**config.mk**
```make
export PLATFORM = asap7
export DESIGN_NAME = display_scanner
export DESIGN_NICKNAME = d
export VERILOG_FILES = /design/src/rtl/display_scanner.sv
export SDC_FILE = /design/constraint.sdc
export NUM_CORES = 1
export LEC_CHECK = 0
export ABC_AREA = 1
export BUFFER_PORTS_ARGS = -buffer_cell BUFx2_ASAP7_75t_R
export CORE_MARGIN = 1.5
export CORE_UTILIZATION = 37
export CORNER = WC
export DETAILED_ROUTE_END_ITERATION = 6
export GPL_ROUTABILITY_DRIVEN = 0
export SLEW_MARGIN = 40
export SYNTH_ARGS = -nofsm -noshare
export SYNTH_HDL_FRONTEND = slang
export SYNTH_SLANG_ARGS = --single-unit
```
**constraint.sdc**
```tcl
# times in ps, capacitances in fF
create_clock -name clk -period 1310 [get_ports clk]
set_clock_uncertainty 20 [all_clocks]
set_input_delay 262 -clock clk [delete_from_list [all_inputs] [get_ports clk]]
set_output_delay 262 -clock clk [all_outputs]
set_load 2 [all_outputs]
```
**src/rtl/display_scanner.sv**
```systemverilog
// display_scanner
//   Time-multiplexes an 8-entry x 6-bit digit memory onto an 8-digit
//   common-anode seven-segment display.  Writes go to a shadow buffer
//   that is copied to the displayed buffer only when the scan wraps
//   from digit 0 back to digit 7, so a multi-digit update never tears.
//
// Ports
//   clk   : system clock, rising edge
//   rst   : asynchronous active-high reset
//   W     : write strobe (active-high)
//   WADD  : digit address 0..7
//   DIN   : {enable, hex[3:0], dp_dark}
//   AN    : anode drives, active-low, AN[i] = digit i
//   SEG   : {g,f,e,d,c,b,a}, active-low
//   DP    : decimal point, active-low
//   FRAME : one-cycle pulse after the scan wraps 0 -> 7
module display_scanner #(
    parameter int REFRESH_DIV  = 100000,
    parameter int BLANK_CYCLES = 2000
) (
    input  logic       clk,
    input  logic       rst,
    input  logic       W,
    input  logic [2:0] WADD,
    input  logic [5:0] DIN,
    output logic [7:0] AN,
    output logic [6:0] SEG,
    output logic       DP,
    output logic       FRAME
);

    localparam int CW = $clog2(REFRESH_DIV);
    localparam logic [CW-1:0] CNT_LAST  = CW'(REFRESH_DIV - 1);
    localparam logic [CW-1:0] BLANK_END = CW'(BLANK_CYCLES);

    typedef enum logic {
        BLANK,
        SHOW
    } state_t;

    state_t        state, state_nxt;
    logic [CW-1:0] cnt;
    logic [2:0]    idx;
    logic [5:0]    shadow [8];
    logic [5:0]    active [8];
    logic          dirty;

    logic          slot_end;
    logic          wrap;
    logic [5:0]    d;
    logic          lit;
    logic [7:0]    an_nxt;
    logic [6:0]    seg_nxt;
    logic          dp_nxt;

    function automatic logic [6:0] hex7(input logic [3:0] v);
        case (v)
            4'h0:    hex7 = 7'h40;
            4'h1:    hex7 = 7'h79;
            4'h2:    hex7 = 7'h24;
            4'h3:    hex7 = 7'h30;
            4'h4:    hex7 = 7'h19;
            4'h5:    hex7 = 7'h12;
            4'h6:    hex7 = 7'h02;
            4'h7:    hex7 = 7'h78;
            4'h8:    hex7 = 7'h00;
            4'h9:    hex7 = 7'h10;
            4'hA:    hex7 = 7'h08;
            4'hB:    hex7 = 7'h03;
            4'hC:    hex7 = 7'h46;
            4'hD:    hex7 = 7'h21;
            4'hE:    hex7 = 7'h06;
            default: hex7 = 7'h0E;
        endcase
    endfunction

    assign slot_end = (cnt == CNT_LAST);
    assign wrap     = slot_end && (idx == 3'd0);

    // The state register is updated from the *next* cnt value so that
    // state always matches the current cnt; the output stage then adds
    // exactly one cycle of latency.
    always_comb begin
        state_nxt = state;
        if (slot_end) begin
            state_nxt = (BLANK_CYCLES == 0) ? SHOW : BLANK;
        end else if (cnt + 1'b1 == BLANK_END) begin
            state_nxt = SHOW;
        end
    end

    always_ff @(posedge clk or posedge rst) begin
        if (rst) begin
            state <= BLANK;
            cnt   <= '0;
            idx   <= 3'd7;
        end else begin
            state <= state_nxt;
            if (slot_end) begin
                cnt <= '0;
                idx <= idx - 3'd1;
            end else begin
                cnt <= cnt + 1'b1;
            end
        end
    end

    // Commit reads the pre-write shadow; a coincident write keeps dirty set.
    always_ff @(posedge clk or posedge rst) begin
        if (rst) begin
            for (int unsigned i = 0; i < 8; i++) begin
                shadow[i] <= '0;
                active[i] <= '0;
            end
            dirty <= 1'b0;
        end else begin
            if (wrap && dirty) begin
                for (int unsigned i = 0; i < 8; i++) begin
                    active[i] <= shadow[i];
                end
            end
            if (W) begin
                shadow[WADD] <= DIN;
                dirty        <= 1'b1;
            end else if (wrap) begin
                dirty <= 1'b0;
            end
        end
    end

    always_comb begin
        d       = active[idx];
        lit     = (state == SHOW) && d[5];
        an_nxt  = 8'hFF;
        seg_nxt = 7'h7F;
        dp_nxt  = 1'b1;
        if (lit) begin
            an_nxt  = ~(8'b1 << idx);
            seg_nxt = hex7(d[4:1]);
            dp_nxt  = d[0];
        end
    end

    always_ff @(posedge clk or posedge rst) begin
        if (rst) begin
            AN    <= '1;
            SEG   <= '1;
            DP    <= 1'b1;
            FRAME <= 1'b0;
        end else begin
            AN    <= an_nxt;
            SEG   <= seg_nxt;
            DP    <= dp_nxt;
            FRAME <= wrap;
        end
    end

endmodule

```
After elaboration in Yosys (flattened, before gate mapping)
Memories as Yosys holds them, arrays and structs flattened.
Index checks and enable logic that the tools add are counted.
- word-level logic and storage cells: 57
- output and inout port bits: 17
- bits in read-only memories: 112
- register bits: 135
- memories kept: 1
- input bits: 12
- memories (name ; words ; bits a word ; read ports ; clocked after memory_dff ; wr ports ; line ; text):
    (name not given) ; 16 ; 7 ; 1 ; 0 ; 0 ; 57 ; case (v)
- equal/unequal tests: 2
- order comparisons: 3
- muxes and demuxes: 14
- reductions and logical operators: 7
- bitwise operators: 3
- $add $sub $neg: 2
- shift operators: 1
- operator list (operator ; count):
    $bwmux W48 ; 1
    $bmux W6 S3 ; 1
    $demux W6 S3 ; 1
    $mux W6 ; 3
    $add A17 B1 Y17 const B ; 1
    $eq A17 B11 Y1 const B ; 1
    $eq A17 B17 Y1 const B ; 1
    $mux W17 ; 1
    $ge A4 B4 Y1 const B ; 2
    $mux W8 ; 1
    $not A3 Y4 ; 2
    $not A8 Y8 ; 1
    $shl A1 B3 Y8 const A ; 1
    $mux W7 ; 1
    $mux W1 ; 5
    $logic_and A1 B1 Y1 ; 4
    $lt A4 B1 Y1 const B ; 1
    $reduce_bool A2 Y1 ; 2
    $logic_not A3 Y1 ; 1
    $sub A3 B1 Y3 const B ; 1

Depth between registers and ports, before layout
Gate-level depths: netlist of run 1.
- word-level depth: 6
- depth in mapped cells: 11
- gate-level depth less buffers: 11

Least setup slack after synthesis of run 1
Ideal clock, no wire load.
- path kind: input to register
- start: input W
- end: register shadow[0] (netlist bit)
- data required time: 1255.7 ps
- library setup time: 34.3 ps
- setup slack: 788.9 ps
- stages: 6
- arrival time: 466.9 ps
- buffers on the path: 1
- cell sequence: AND2x2 -> INVx1 -> OR3x1 -> BUFx2 -> NAND2x1 -> OA21x2
- RTL lines (item ; line ; text):
    start, declared ; 23 ; input logic W,
    end signal, assigned by index ; 112 ; shadow[i] <= '0;
    end signal, assigned by index ; 123 ; shadow[WADD] <= DIN;
    end, declared ; 44 ; logic [5:0] shadow [8];

Worst setup path in the final report of run 1
- start: register cnt[0]
- end: register active[42] (netlist bit)
- cells in the longest elaborated chain, start to end: 3
- RTL lines (item ; line ; text):
    start, declared ; 42 ; logic [CW-1:0] cnt;
    start signal, assigned ; 103 ; cnt <= cnt + 1'b1;
    $eq A17 B17 Y1 ; 77 ; assign slot_end = (cnt == CNT_LAST);
    $logic_and A1 B1 Y1 ; 78 ; assign wrap = slot_end && (idx == 3'd0);
    $logic_and A1 B1 Y1 ; 117 ; if (wrap && dirty) begin
    end signal, assigned by index ; 119 ; active[i] <= shadow[i];
    end, declared ; 45 ; logic [5:0] active [8];
Every way passes these cells.
A chain may end at the register's enable or synchronous reset.

==> results of run 1 <==
[metal layers]
layer	track usage (%)	part of all wire, %	vias to the layer above
M1	-	-	2254
M2	15.20	46	3348
M3	10.13	45	260
M4	1.892	8.1	18
M5	1.164	1.1	0
M6	0	0	0
M7	0	0	-
[sequential cells by signal (all words and copies together) (netlist names)]
register,cells
active,48
shadow,48
cnt,17
AN,8
SEG,7
idx,3
DP,1
FRAME,1
dirty,1
state,1
[cells by family after synthesis]
| family | synth area share (%) |
|---|---|
| simple gates | 20.02 |
| flops | 52.69 |
| buf+inv | 8.301 |
| xor+xnor | 1.156 |
| compound gates | 17.79 |
| other cells | 0.04503 |
[area by class of cell]
| cell class | count | area, um2 | area share, % |
|---|---|---|---|
| clock buffer | 18 | 3.572 | 3.107 |
| clock inverter | 14 | 2.829 | 2.460 |
| inverter | 108 | 4.811 | 4.185 |
| multi-input combinational | 372 | 37.85 | 32.92 |
| sequential | 135 | 51.18 | 44.52 |
| tap | 118 | 3.441 | 2.993 |
| tie | 135 | 5.905 | 5.136 |
| timing repair buffer | 48 | 5.380 | 4.680 |
[worst reg2reg max path, stage delays in order, from the launching register on]
cell         delay [ps]
DFFASRHQNx1         108
NOR2x2               43
NAND2x2              55
INVx3                24
AND3x2               34
NAND2x2              36
OR3x1                58
BUFx3                52
BUFx2                57
BUFx6f               46
BUFx6f               42
NAND2x1              21
OAI21x1              13
[power groups by stage]
stage	clock network, W	registers, W	logic, W
CTS	0.0000979	0.0000832	0.0000192
global route	0.000101	0.0000836	0.0000216
detailed placement	0	0.0000847	0.0000190
finish	0.0000966	0.0000832	0.0000202
floorplan	0	0.0000843	0.0000167
global placement	0	0.0000848	0.0000188
[final timing paths]
check	from	endpoint	slack [ps]
worst max-delay path	cnt[0]	active[42]	665
worst min-delay path	shadow[21]	active[21]	58
worst max register to register	cnt[0]	active[42]	665
worst min register to register	shadow[21]	active[21]	58
max in group asynchronous	rst	active[22]	903
min in group asynchronous	rst	cnt[9]	124
[through the flow]
| step | total power, W | std cells | utilization, % | hold slack [ps] | setup slack [ps] |
|---|---|---|---|---|---|
| floorplan | 0.0001010 | 776 | - | 58.67 | 157.5 |
| global placement | 0.0001036 | 899 | 41.04 | 63.35 | 631.9 |
| detailed placement | 0.0001038 | 910 | 41.65 | 62.76 | 675.3 |
| CTS | 0.0002003 | 942 | 44.14 | 59.29 | 666.7 |
| global route | 0.0002063 | 948 | 44.70 | 60.35 | 637.9 |
| finish | 0.0002000 | 948 | 44.70 | 57.97 | 665.4 |
[cell usage in the layout (no fill, tap or decap), types with 11 or more instances in the layout]
| cell type | instances |
|---|---|
| AND3x1 | 15 |
| AO21x1 | 49 |
| AO22x1 | 16 |
| BUFx10 | 17 |
| BUFx2 | 29 |
| DFFASRHQNx1 | 135 |
| INVx1 | 105 |
| NAND2x1 | 83 |
| NOR2x1 | 64 |
| OA21x2 | 19 |
| OAI21x1 | 59 |
| OR3x1 | 11 |
| TIEHIx1 | 135 |
==> results.sh, run 1 <==
export IMPL_clock_latency_ps=125
export IMPL_rsz0062_at_grt="no"
export IMPL_grt_pass1_wl_mm=2.725
export IMPL_clock_path_buffers=2
export IMPL_placed_area_um2=107.1
export IMPL_m2_length_um=771
export IMPL_setup_violations=0
export IMPL_die_h_um=19.20
export IMPL_grtUsageTotal_pct=5.737
export IMPL_synthArstFlopShare_pct=100.0
export IMPL_cts_resized=0
export IMPL_synth_top_area_cell="DFFASRHQNx1"
export IMPL_fin_area_um2=115.0
export IMPL_firstDrtPassIters=4
export IMPL_synth_flop_cell="DFFASRHQNx1"
export IMPL_post_drt_via_cell_ratio=6.203
export IMPL_cts_tree="built"
export IMPL_p_int_w=0.0001371
export IMPL_switchingPower_w=0.00006174
export IMPL_fin_tns_setup_ps=0
export IMPL_start_util_pct=37.76
export IMPL_cts_setup_buffers=0
export IMPL_fin_crit_ps=644.6
export IMPL_rows=59
export IMPL_yosysMostFrequentCell="DFFASRHQNx1"
export IMPL_cts_sinks=135
export IMPL_yosys_top_cells_area="DFFASRHQNx1 (53%), NAND2x1 (7.5%), OAI21x1 (7.1%), NOR2x1 (5.8%), INVx1 (4.8%)"
export IMPL_cts_root_buf="BUFx4"
export IMPL_wl_mm=1.686
export IMPL_syn2layout_area_growth_pct=18.36
export IMPL_ir_drop_mv=0.9062
export IMPL_fin_crit_sh_pct=49.21
export IMPL_clk_pin_slew_ps=25
export IMPL_dieArea_um2=368.7
export IMPL_htreeDepth=4
export IMPL_netlist_instances=642
export IMPL_clkPwrFrac_pct=48.3
export IMPL_route_detailed_drc=0
export IMPL_dp_hpwl_mm=1.172
export IMPL_rr_worst_depth=12
export IMPL_io_pin_count=29
export IMPL_p_seq_share_pct=41.6
export IMPL_grt_pass1_vias=5114
export IMPL_critPathArrivalTime_ps=713
export IMPL_worstMarginPinSlew_ps=182.1
export IMPL_worstPathRequired_ps=1378
export IMPL_wl_per_cell_um=1.778
export IMPL_ant_nets=0
export IMPL_slowest_delay_ps=108
export IMPL_synth_top_area_share_pct=52.69
export IMPL_yosys_register_bits=135
export IMPL_slew_headroom_pct=43.09
export IMPL_hold_path_depth=1
export IMPL_cp_end_kind="flop"
export IMPL_hold_path_class="reg2reg"
export IMPL_worst_path_buf_inv=5
export IMPL_crit_family="simple AND/OR/NAND/NOR gates"
export IMPL_avgSynthCellArea_um2=0.1513
export IMPL_crit_chain="NOR2x2 -> NAND2x2 -> INVx3 -> AND3x2 -> NAND2x2 -> OR3x1 -> BUFx3 -> BUFx2 -> BUFx6f -> BUFx6f -> NAND2x1 -> OAI21x1"
export IMPL_grt_max_degree=96
export IMPL_syn_area_um2=97.13
export IMPL_yosys_top_cells_count="DFFASRHQNx1 (135), INVx1 (106), NAND2x1 (83), NOR2x1 (64), OAI21x1 (59)"
export IMPL_drtIter0Drc=78
export IMPL_core_um2=257.2
export IMPL_finalMaxSlewViolations=0
export IMPL_ys_types=32
export IMPL_fill_cells=1281
export IMPL_power_density_nw_per_um2=1739
export IMPL_hold_viol_final=0
export IMPL_crit_cells=12
export IMPL_crit_type="reg2reg"
export IMPL_critPathLaunchType="flop"
export IMPL_pwr_share_comb_pct=10.1
export IMPL_io_buffers=28
export IMPL_netSwitchingFraction_pct=30.88
export IMPL_diodes=0
export IMPL_status="finished, final reports clean"
export IMPL_yosysSeqAreaShare_pct=52.69
export IMPL_critPathMaxFanout=10
export IMPL_die_w_um=19.20
export IMPL_layout_nets=829
export IMPL_numCtsBuffers=17
export IMPL_wl_m3_um=759
export IMPL_holdBufCountCts=0
export IMPL_fmax_mhz=1551
export IMPL_m4WireLength_um=136
export IMPL_cp_slowest_cell="DFFASRHQNx1"
export IMPL_grt_overflow_total=0
export IMPL_drive_gt1_share_pct=15.30
export IMPL_yosys_warnings=1
export IMPL_p_leak_nw=1157
export IMPL_cap_violations=0
export IMPL_route_vias_total=5880
Note: power is estimated with default switching activity, not from simulation.
==> run 2, diff against run 1 <==
--- a/config.mk
+++ b/config.mk
@@ -5,7 +5,7 @@
 export SDC_FILE = /design/constraint.sdc
 export NUM_CORES = 1
 export LEC_CHECK = 0
-export ABC_AREA = 1
+export ABC_AREA = 0
 export BUFFER_PORTS_ARGS = -buffer_cell BUFx2_ASAP7_75t_R
 export CORE_MARGIN = 1.5
 export CORE_UTILIZATION = 37
==> constraint.sdc (replaced) <==
# times in ps, capacitances in fF
create_clock -name clk -period 657 [get_ports clk]
set_clock_uncertainty 20 [all_clocks]
set_input_delay 131.4 -clock clk [delete_from_list [all_inputs] [get_ports clk]]
set_output_delay 131.4 -clock clk [all_outputs]
set_load 2 [all_outputs]
==> run 2 against run 1 <==
  * Hold slack got worse by 31 ps
  * Final cell count fell by 7.0%
  * Clock power increased by 95%
  * Via count shrank 2.2%
  * Critical path type unchanged
  * Largest cell class unchanged
  * Largest power group unchanged
==> results.sh, run 2 <==
export IMPL_fin_crit_ps=614.3
export IMPL_wl_per_cell_um=1.974
export IMPL_yosys_top_cells_count="DFFASRHQNx1 (135), AND2x2 (70), NAND2x1 (67), OA21x2 (57), AOI21x1 (46)"
export IMPL_clock_path_buffers=2
export IMPL_grt_pass1_wl_mm=2.785
export IMPL_netlist_instances=578
export IMPL_synth_top_area_cell="DFFASRHQNx1"
export IMPL_cts_sinks=135
export IMPL_status="finished, final reports clean"
export IMPL_ir_drop_mv=1.662
export IMPL_m2_length_um=751
export IMPL_yosysSeqAreaShare_pct=55.32
export IMPL_slew_headroom_pct=43.67
export IMPL_io_buffers=28
export IMPL_hold_path_class="in2async"
export IMPL_finalMaxSlewViolations=0
export IMPL_critPathMaxFanout=6
export IMPL_syn2layout_area_growth_pct=18.31
export IMPL_ys_types=34
export IMPL_firstDrtPassIters=4
export IMPL_critPathLaunchType="flop"
export IMPL_grtUsageTotal_pct=5.978
export IMPL_cp_end_kind="flop"
export IMPL_dp_hpwl_mm=1.173
export IMPL_avgSynthCellArea_um2=0.1601
export IMPL_syn_area_um2=92.51
export IMPL_route_vias_total=5753
export IMPL_yosys_top_cells_area="DFFASRHQNx1 (55%), AND2x2 (6.6%), NAND2x1 (6.3%), OA21x2 (6.3%), AOI21x1 (5.8%)"
export IMPL_dieArea_um2=353.9
export IMPL_core_um2=246.9
export IMPL_drive_gt1_share_pct=31.72
export IMPL_cts_tree="built"
export IMPL_wl_m3_um=837
export IMPL_grt_pass1_vias=5204
export IMPL_rows=58
export IMPL_grt_overflow_total=0
export IMPL_dr_max_layer_used="M5"
export IMPL_holdWs_ps=26.94
export IMPL_start_util_pct=37.46
export IMPL_p_leak_nw=1231
export IMPL_post_drt_via_cell_ratio=6.523
export IMPL_fin_util_pct=44.33
export IMPL_hold_viol_final=0
export IMPL_clock_latency_ps=125
export IMPL_numCtsBuffers=17
export IMPL_worstPathRequired_ps=729
export IMPL_ant_nets=0
export IMPL_cts_setup_buffers=0
export IMPL_m4WireLength_um=121
export IMPL_synth_flop_cell="DFFASRHQNx1"
export IMPL_io_pin_count=29
export IMPL_rsz0062_at_grt="no"
export IMPL_die_w_um=18.81
export IMPL_yosysMostFrequentCell="DFFASRHQNx1"
export IMPL_clk_pin_slew_ps=24
export IMPL_critPathArrivalTime_ps=686
export IMPL_grt_max_degree=68
export IMPL_crit_type="reg2reg"
export IMPL_layout_nets=765
export IMPL_htreeDepth=4
export IMPL_die_h_um=18.81
export IMPL_drtIter0Drc=151
export IMPL_power_density_nw_per_um2=3579
export IMPL_setup_violations=0
export IMPL_wl_mm=1.741
export IMPL_fin_crit_sh_pct=93.50
export IMPL_fin_area_um2=109.5
export IMPL_synth_top_area_share_pct=55.32
export IMPL_synthArstFlopShare_pct=100.0
export IMPL_yosys_register_bits=135
export IMPL_worstMarginPinSlew_ps=180.3
export IMPL_yosys_warnings=1
export IMPL_final_cell_mix="DFFASRHQNx1 (135), TIEHIx1 (135), AND2x2 (70), NAND2x1 (67), OA21x2 (57)"
export IMPL_diodes=0
export IMPL_fmax_mhz=1628
export IMPL_fin_tns_setup_ps=0
export IMPL_cap_violations=0
export IMPL_largest_registers="active (48), shadow (48), cnt (17)"
export IMPL_placed_area_um2=103.0
export IMPL_route_detailed_drc=0
export IMPL_cts_root_buf="BUFx4"
[run 2: repair_timing]
action	4_1_cts	5_1_grt
hold buffers	0	1
gates resized for setup	0	0
setup endpoints to repair	0	0
endpoints found under the hold margin	0	13
[run 2: worst max-delay path, cell delays in order, from the launching register on]
cell and delay, ps:
DFFASRHQNx1 118, OR5x2 98, OR4x2 83, OR3x2 72, OR4x1 73, XNOR2x1 29
AND5x1 62, AO21x2 27
[run 2: metrics by stage]
stage	power (W)	instances	setup WS, ps
2_1_floorplan	0.0001998	712	67.21
6_report	0.0003917	882	42.73
3_3_place_gp	0.0002048	841	57.02
3_5_place_dp	0.0002053	841	45.60
5_1_grt	0.0004034	882	31.16
4_1_cts	0.0003921	873	40.71
[run 2: logic make-up after synthesis]
| group | after synthesis | synth area share, % |
|---|---|---|
| simple gates | 216 | 21.02 |
| compound gates | 141 | 16.71 |
| flops | 135 | 55.32 |
| buf+inv | 69 | 4.145 |
| xor+xnor | 15 | 2.616 |
| fa+ha+maj | 1 | 0.1418 |
| other cells | 1 | 0.04728 |
[run 2: path summary, 6_finish.rpt]
check,start,endpoint,slack (ps),cells past startpoint
min in group clk,DIN[0],shadow[36],39,2
hold reg to reg,active[37],active[37],61,1
max in group asynchronous,rst,active[29],400,5
setup / recovery,cnt[1],state,43,7
hold / removal,rst,shadow[36],27,3
setup reg to reg,cnt[1],state,43,7
[run 2: final cells by class]
cell class | instances | area (um2)
repair buffers | 50 | 4.418
flip-flops and latches | 135 | 51.18
clock buffers | 20 | 3.922
fillers | 1220 | 137.5
clock inverters | 12 | 1.327
inverters | 41 | 1.866
well taps | 116 | 3.383
multi-input cells | 373 | 37.46
tie cells | 135 | 5.905
[run 2: report_power, final]
group	total, W	leakage, nW	switching, W	internal, W
combinational	0.0000394	819	0.0000186	0.0000199
sequential	0.000165	313	0.00000887	0.000156
clock	0.000188	98.9	0.0000827	0.000105
total	0.000392	1230	0.000110	0.000280
[run 2: layer usage]
layer / vias to the layer above / GRT usage [%]
M1: 2141 / -
M2: 3320 / 15.00
M3: 267 / 11.17
M4: 25 / 1.855
M5: 0 / 1.377
M6: 0 / 0
M7: - / 0
==> run 3, diff against run 2 <==
--- a/config.mk
+++ b/config.mk
@@ -5,13 +5,14 @@
 export SDC_FILE = /design/constraint.sdc
 export NUM_CORES = 1
 export LEC_CHECK = 0
-export ABC_AREA = 0
+export ABC_AREA = 1
 export BUFFER_PORTS_ARGS = -buffer_cell BUFx2_ASAP7_75t_R
 export CORE_MARGIN = 1.5
 export CORE_UTILIZATION = 37
 export CORNER = WC
 export DETAILED_ROUTE_END_ITERATION = 6
 export GPL_ROUTABILITY_DRIVEN = 0
+export PLACE_DENSITY_LB_ADDON = 0.2
 export SLEW_MARGIN = 40
 export SYNTH_ARGS = -nofsm -noshare
 export SYNTH_HDL_FRONTEND = slang
==> run 3 against run 2 <==
  * Wire length up 1.2%
  * Sequential share of layout area decreased by 1.8 points
  * Core utilization about the same
  * Final cell count up 7.1%
  * First-iteration DRC count shrank 5.3%
  * Combinational power barely moved
  * Fmax up 5.0%
  * Clock power rose by 2%
  * Critical endpoint is now active[21]
  * Register-to-register slack better by 29 ps
  * Critical path depth rose by 2
  * Final area increased by 4.1%
==> results.sh, run 3 (synthesized netlist as in run 1, its figures left out) <==
export IMPL_p_seq_share_pct=42.0
export IMPL_hold_viol_final=0
export IMPL_placed_cells=911
export IMPL_route_detailed_drc=0
export IMPL_cts_root_buf="BUFx4"
export IMPL_die_h_um=19.20
export IMPL_final_cell_mix="DFFASRHQNx1 (135), TIEHIx1 (135), INVx1 (105), NAND2x1 (83), NOR2x1 (64)"
export IMPL_cts_resized=0
export IMPL_fin_ws_ps=72.11
export IMPL_largest_registers="active (48), shadow (48), cnt (17)"
export IMPL_grt_pass1_vias=5313
export IMPL_fin_cells=945
export IMPL_critPathLaunchType="flop"
export IMPL_dp_hpwl_mm=1.307
export IMPL_rr_worst_depth=9
export IMPL_fin_crit_ps=584.9
export IMPL_holdBufCountCts=0
export IMPL_rows=59
export IMPL_grtUsageTotal_pct=6.060
export IMPL_setup_violations=0
export IMPL_fin_crit_sh_pct=89.03
export IMPL_clk_pin_slew_ps=24
export IMPL_post_drt_via_cell_ratio=6.142
export IMPL_finalMaxSlewViolations=0
export IMPL_switchingPower_w=0.0001261
export IMPL_fmax_mhz=1710
export IMPL_r2r_setup_slack_ps=72
export IMPL_ant_nets=0
export IMPL_htreeDepth=4
export IMPL_post_place_ws_ps=79.16
export IMPL_rsz0062_at_grt="no"
export IMPL_clkPwrFrac_pct=48.0
export IMPL_pwr_share_comb_pct=9.9
export IMPL_p_leak_nw=1116
export IMPL_wl_mm=1.762
export IMPL_status="finished, final reports clean"
export IMPL_r2r_start="cnt[0]"
export IMPL_cp_end_kind="flop"
export IMPL_p_int_w=0.0002718
export IMPL_cpMostUsedCell="NAND2x2"
export IMPL_io_buffers=28
export IMPL_cts_setup_buffers=0
export IMPL_worstPathRequired_ps=727
export IMPL_grt_max_degree=51
export IMPL_io_pin_count=29
export IMPL_cp_slowest_cell="DFFASRHQNx1"
export IMPL_fill_cells=1245
export IMPL_cts_sinks=135
export IMPL_fin_util_pct=44.31
export IMPL_critPathArrivalTime_ps=655
export IMPL_grt_overflow_total=0
export IMPL_drtIter0Drc=143
export IMPL_start_util_pct=37.76
export IMPL_cts_tree="built"
export IMPL_wl_per_cell_um=1.865
export IMPL_clock_path_buffers=2
export IMPL_fin_tns_setup_ps=0
export IMPL_netSwitchingFraction_pct=31.60
export IMPL_power_density_nw_per_um2=3502
export IMPL_die_w_um=19.20
export IMPL_multi_input_area_um2=37.85
export IMPL_drive_gt1_share_pct=14.99
export IMPL_diodes=0
export IMPL_slew_headroom_pct=43.37
export IMPL_crit_family="simple AND/OR/NAND/NOR gates"
export IMPL_route_vias_total=5804
export IMPL_crit_chain="NOR2x2 -> NAND2x2 -> INVx3 -> AND3x2 -> NAND2x2 -> OR3x1 -> BUFx5 -> NAND2x1 -> OAI21x1"
export IMPL_layout_nets=826
export IMPL_hold_path_class="in2async"
export IMPL_cap_violations=0
export IMPL_critPathMaxFanout=23
export IMPL_slowest_delay_ps=108
export IMPL_seq_area_um2=51.18
export IMPL_crit_type="reg2reg"
export IMPL_worst_path_buf_inv=2
export IMPL_worstMarginPinSlew_ps=181.2
export IMPL_ir_drop_mv=1.642
export IMPL_dieArea_um2=368.7
export IMPL_syn2layout_area_growth_pct=17.32
export IMPL_firstDrtPassIters=4
export IMPL_r2r_end="active[21]"
export IMPL_core_um2=257.2
export IMPL_grt_pass1_wl_mm=2.861
export IMPL_clock_latency_ps=128
export IMPL_numCtsBuffers=17
-- run 3: cell types whose count changed in the layout (fill, tap and decap cells not counted), sizes merged, moves of 20 or more --
cell   change
NOR2      +54
INV       +63
AOI21     -42
AO21      +31
OAI21     +55
NAND2     +20
AND2      -61
OA21      -38
-- run 3: metal layers --
metal | share of wire, % | wire length [um] | track usage (%)
M7 | 0 | 0 | 0
M3 | 47 | 824 | 11.14
M2 | 47 | 822 | 15.61
M6 | 0 | 0 | 0
M4 | 5.4 | 95 | 1.976
M5 | 1.1 | 20 | 1.142
-- run 3: worst max-delay path by stage --
stage           start          to  cells past startpoint
6_report       cnt[0]  active[21]                      9
5_1_grt        cnt[0]  active[15]                      9
4_1_cts        cnt[0]  active[21]                      9
3_5_place_dp   cnt[0]  active[21]                      9
3_3_place_gp   cnt[0]   active[2]                      9
2_1_floorplan     rst       AN[0]                      1
-- run 3: cell type report --
class	instances	share of cell area (%)
flip-flops and latches	135	44.91
well taps	118	3.019
clock buffers	18	3.109
repair buffers	45	3.646
inverters	108	4.235
multi-input cells	372	33.21
tie cells	135	5.182
clock inverters	14	2.687
-- run 3: per-stage QoR --
step / area (um2) / total power, W / hold WS, ps
floorplan: 103.0 / 0.0002001 / 58.67
global placement: 106.3 / 0.0002080 / 63.32
detailed placement: 107.2 / 0.0002099 / 63.27
CTS: 113.8 / 0.0004014 / 16.61
global route: 114.0 / 0.0004122 / 12.46
finish: 114.0 / 0.0003990 / 17.14
-- run 3: power by group through the flow --
stage / logic, W / registers [W] / clock network (W)
5_1_grt: 0.0000423 / 0.000169 / 0.000201
4_1_cts: 0.0000394 / 0.000168 / 0.000194
6_report: 0.0000395 / 0.000168 / 0.000192
2_1_floorplan: 0.0000326 / 0.000167 / 0
3_5_place_dp: 0.0000391 / 0.000171 / 0
3_3_place_gp: 0.0000371 / 0.000171 / 0
-- run 3: worst min-delay path: stages --
cell and delay, ps:
BUFx2 28, INVx5 12, BUFx16f 29
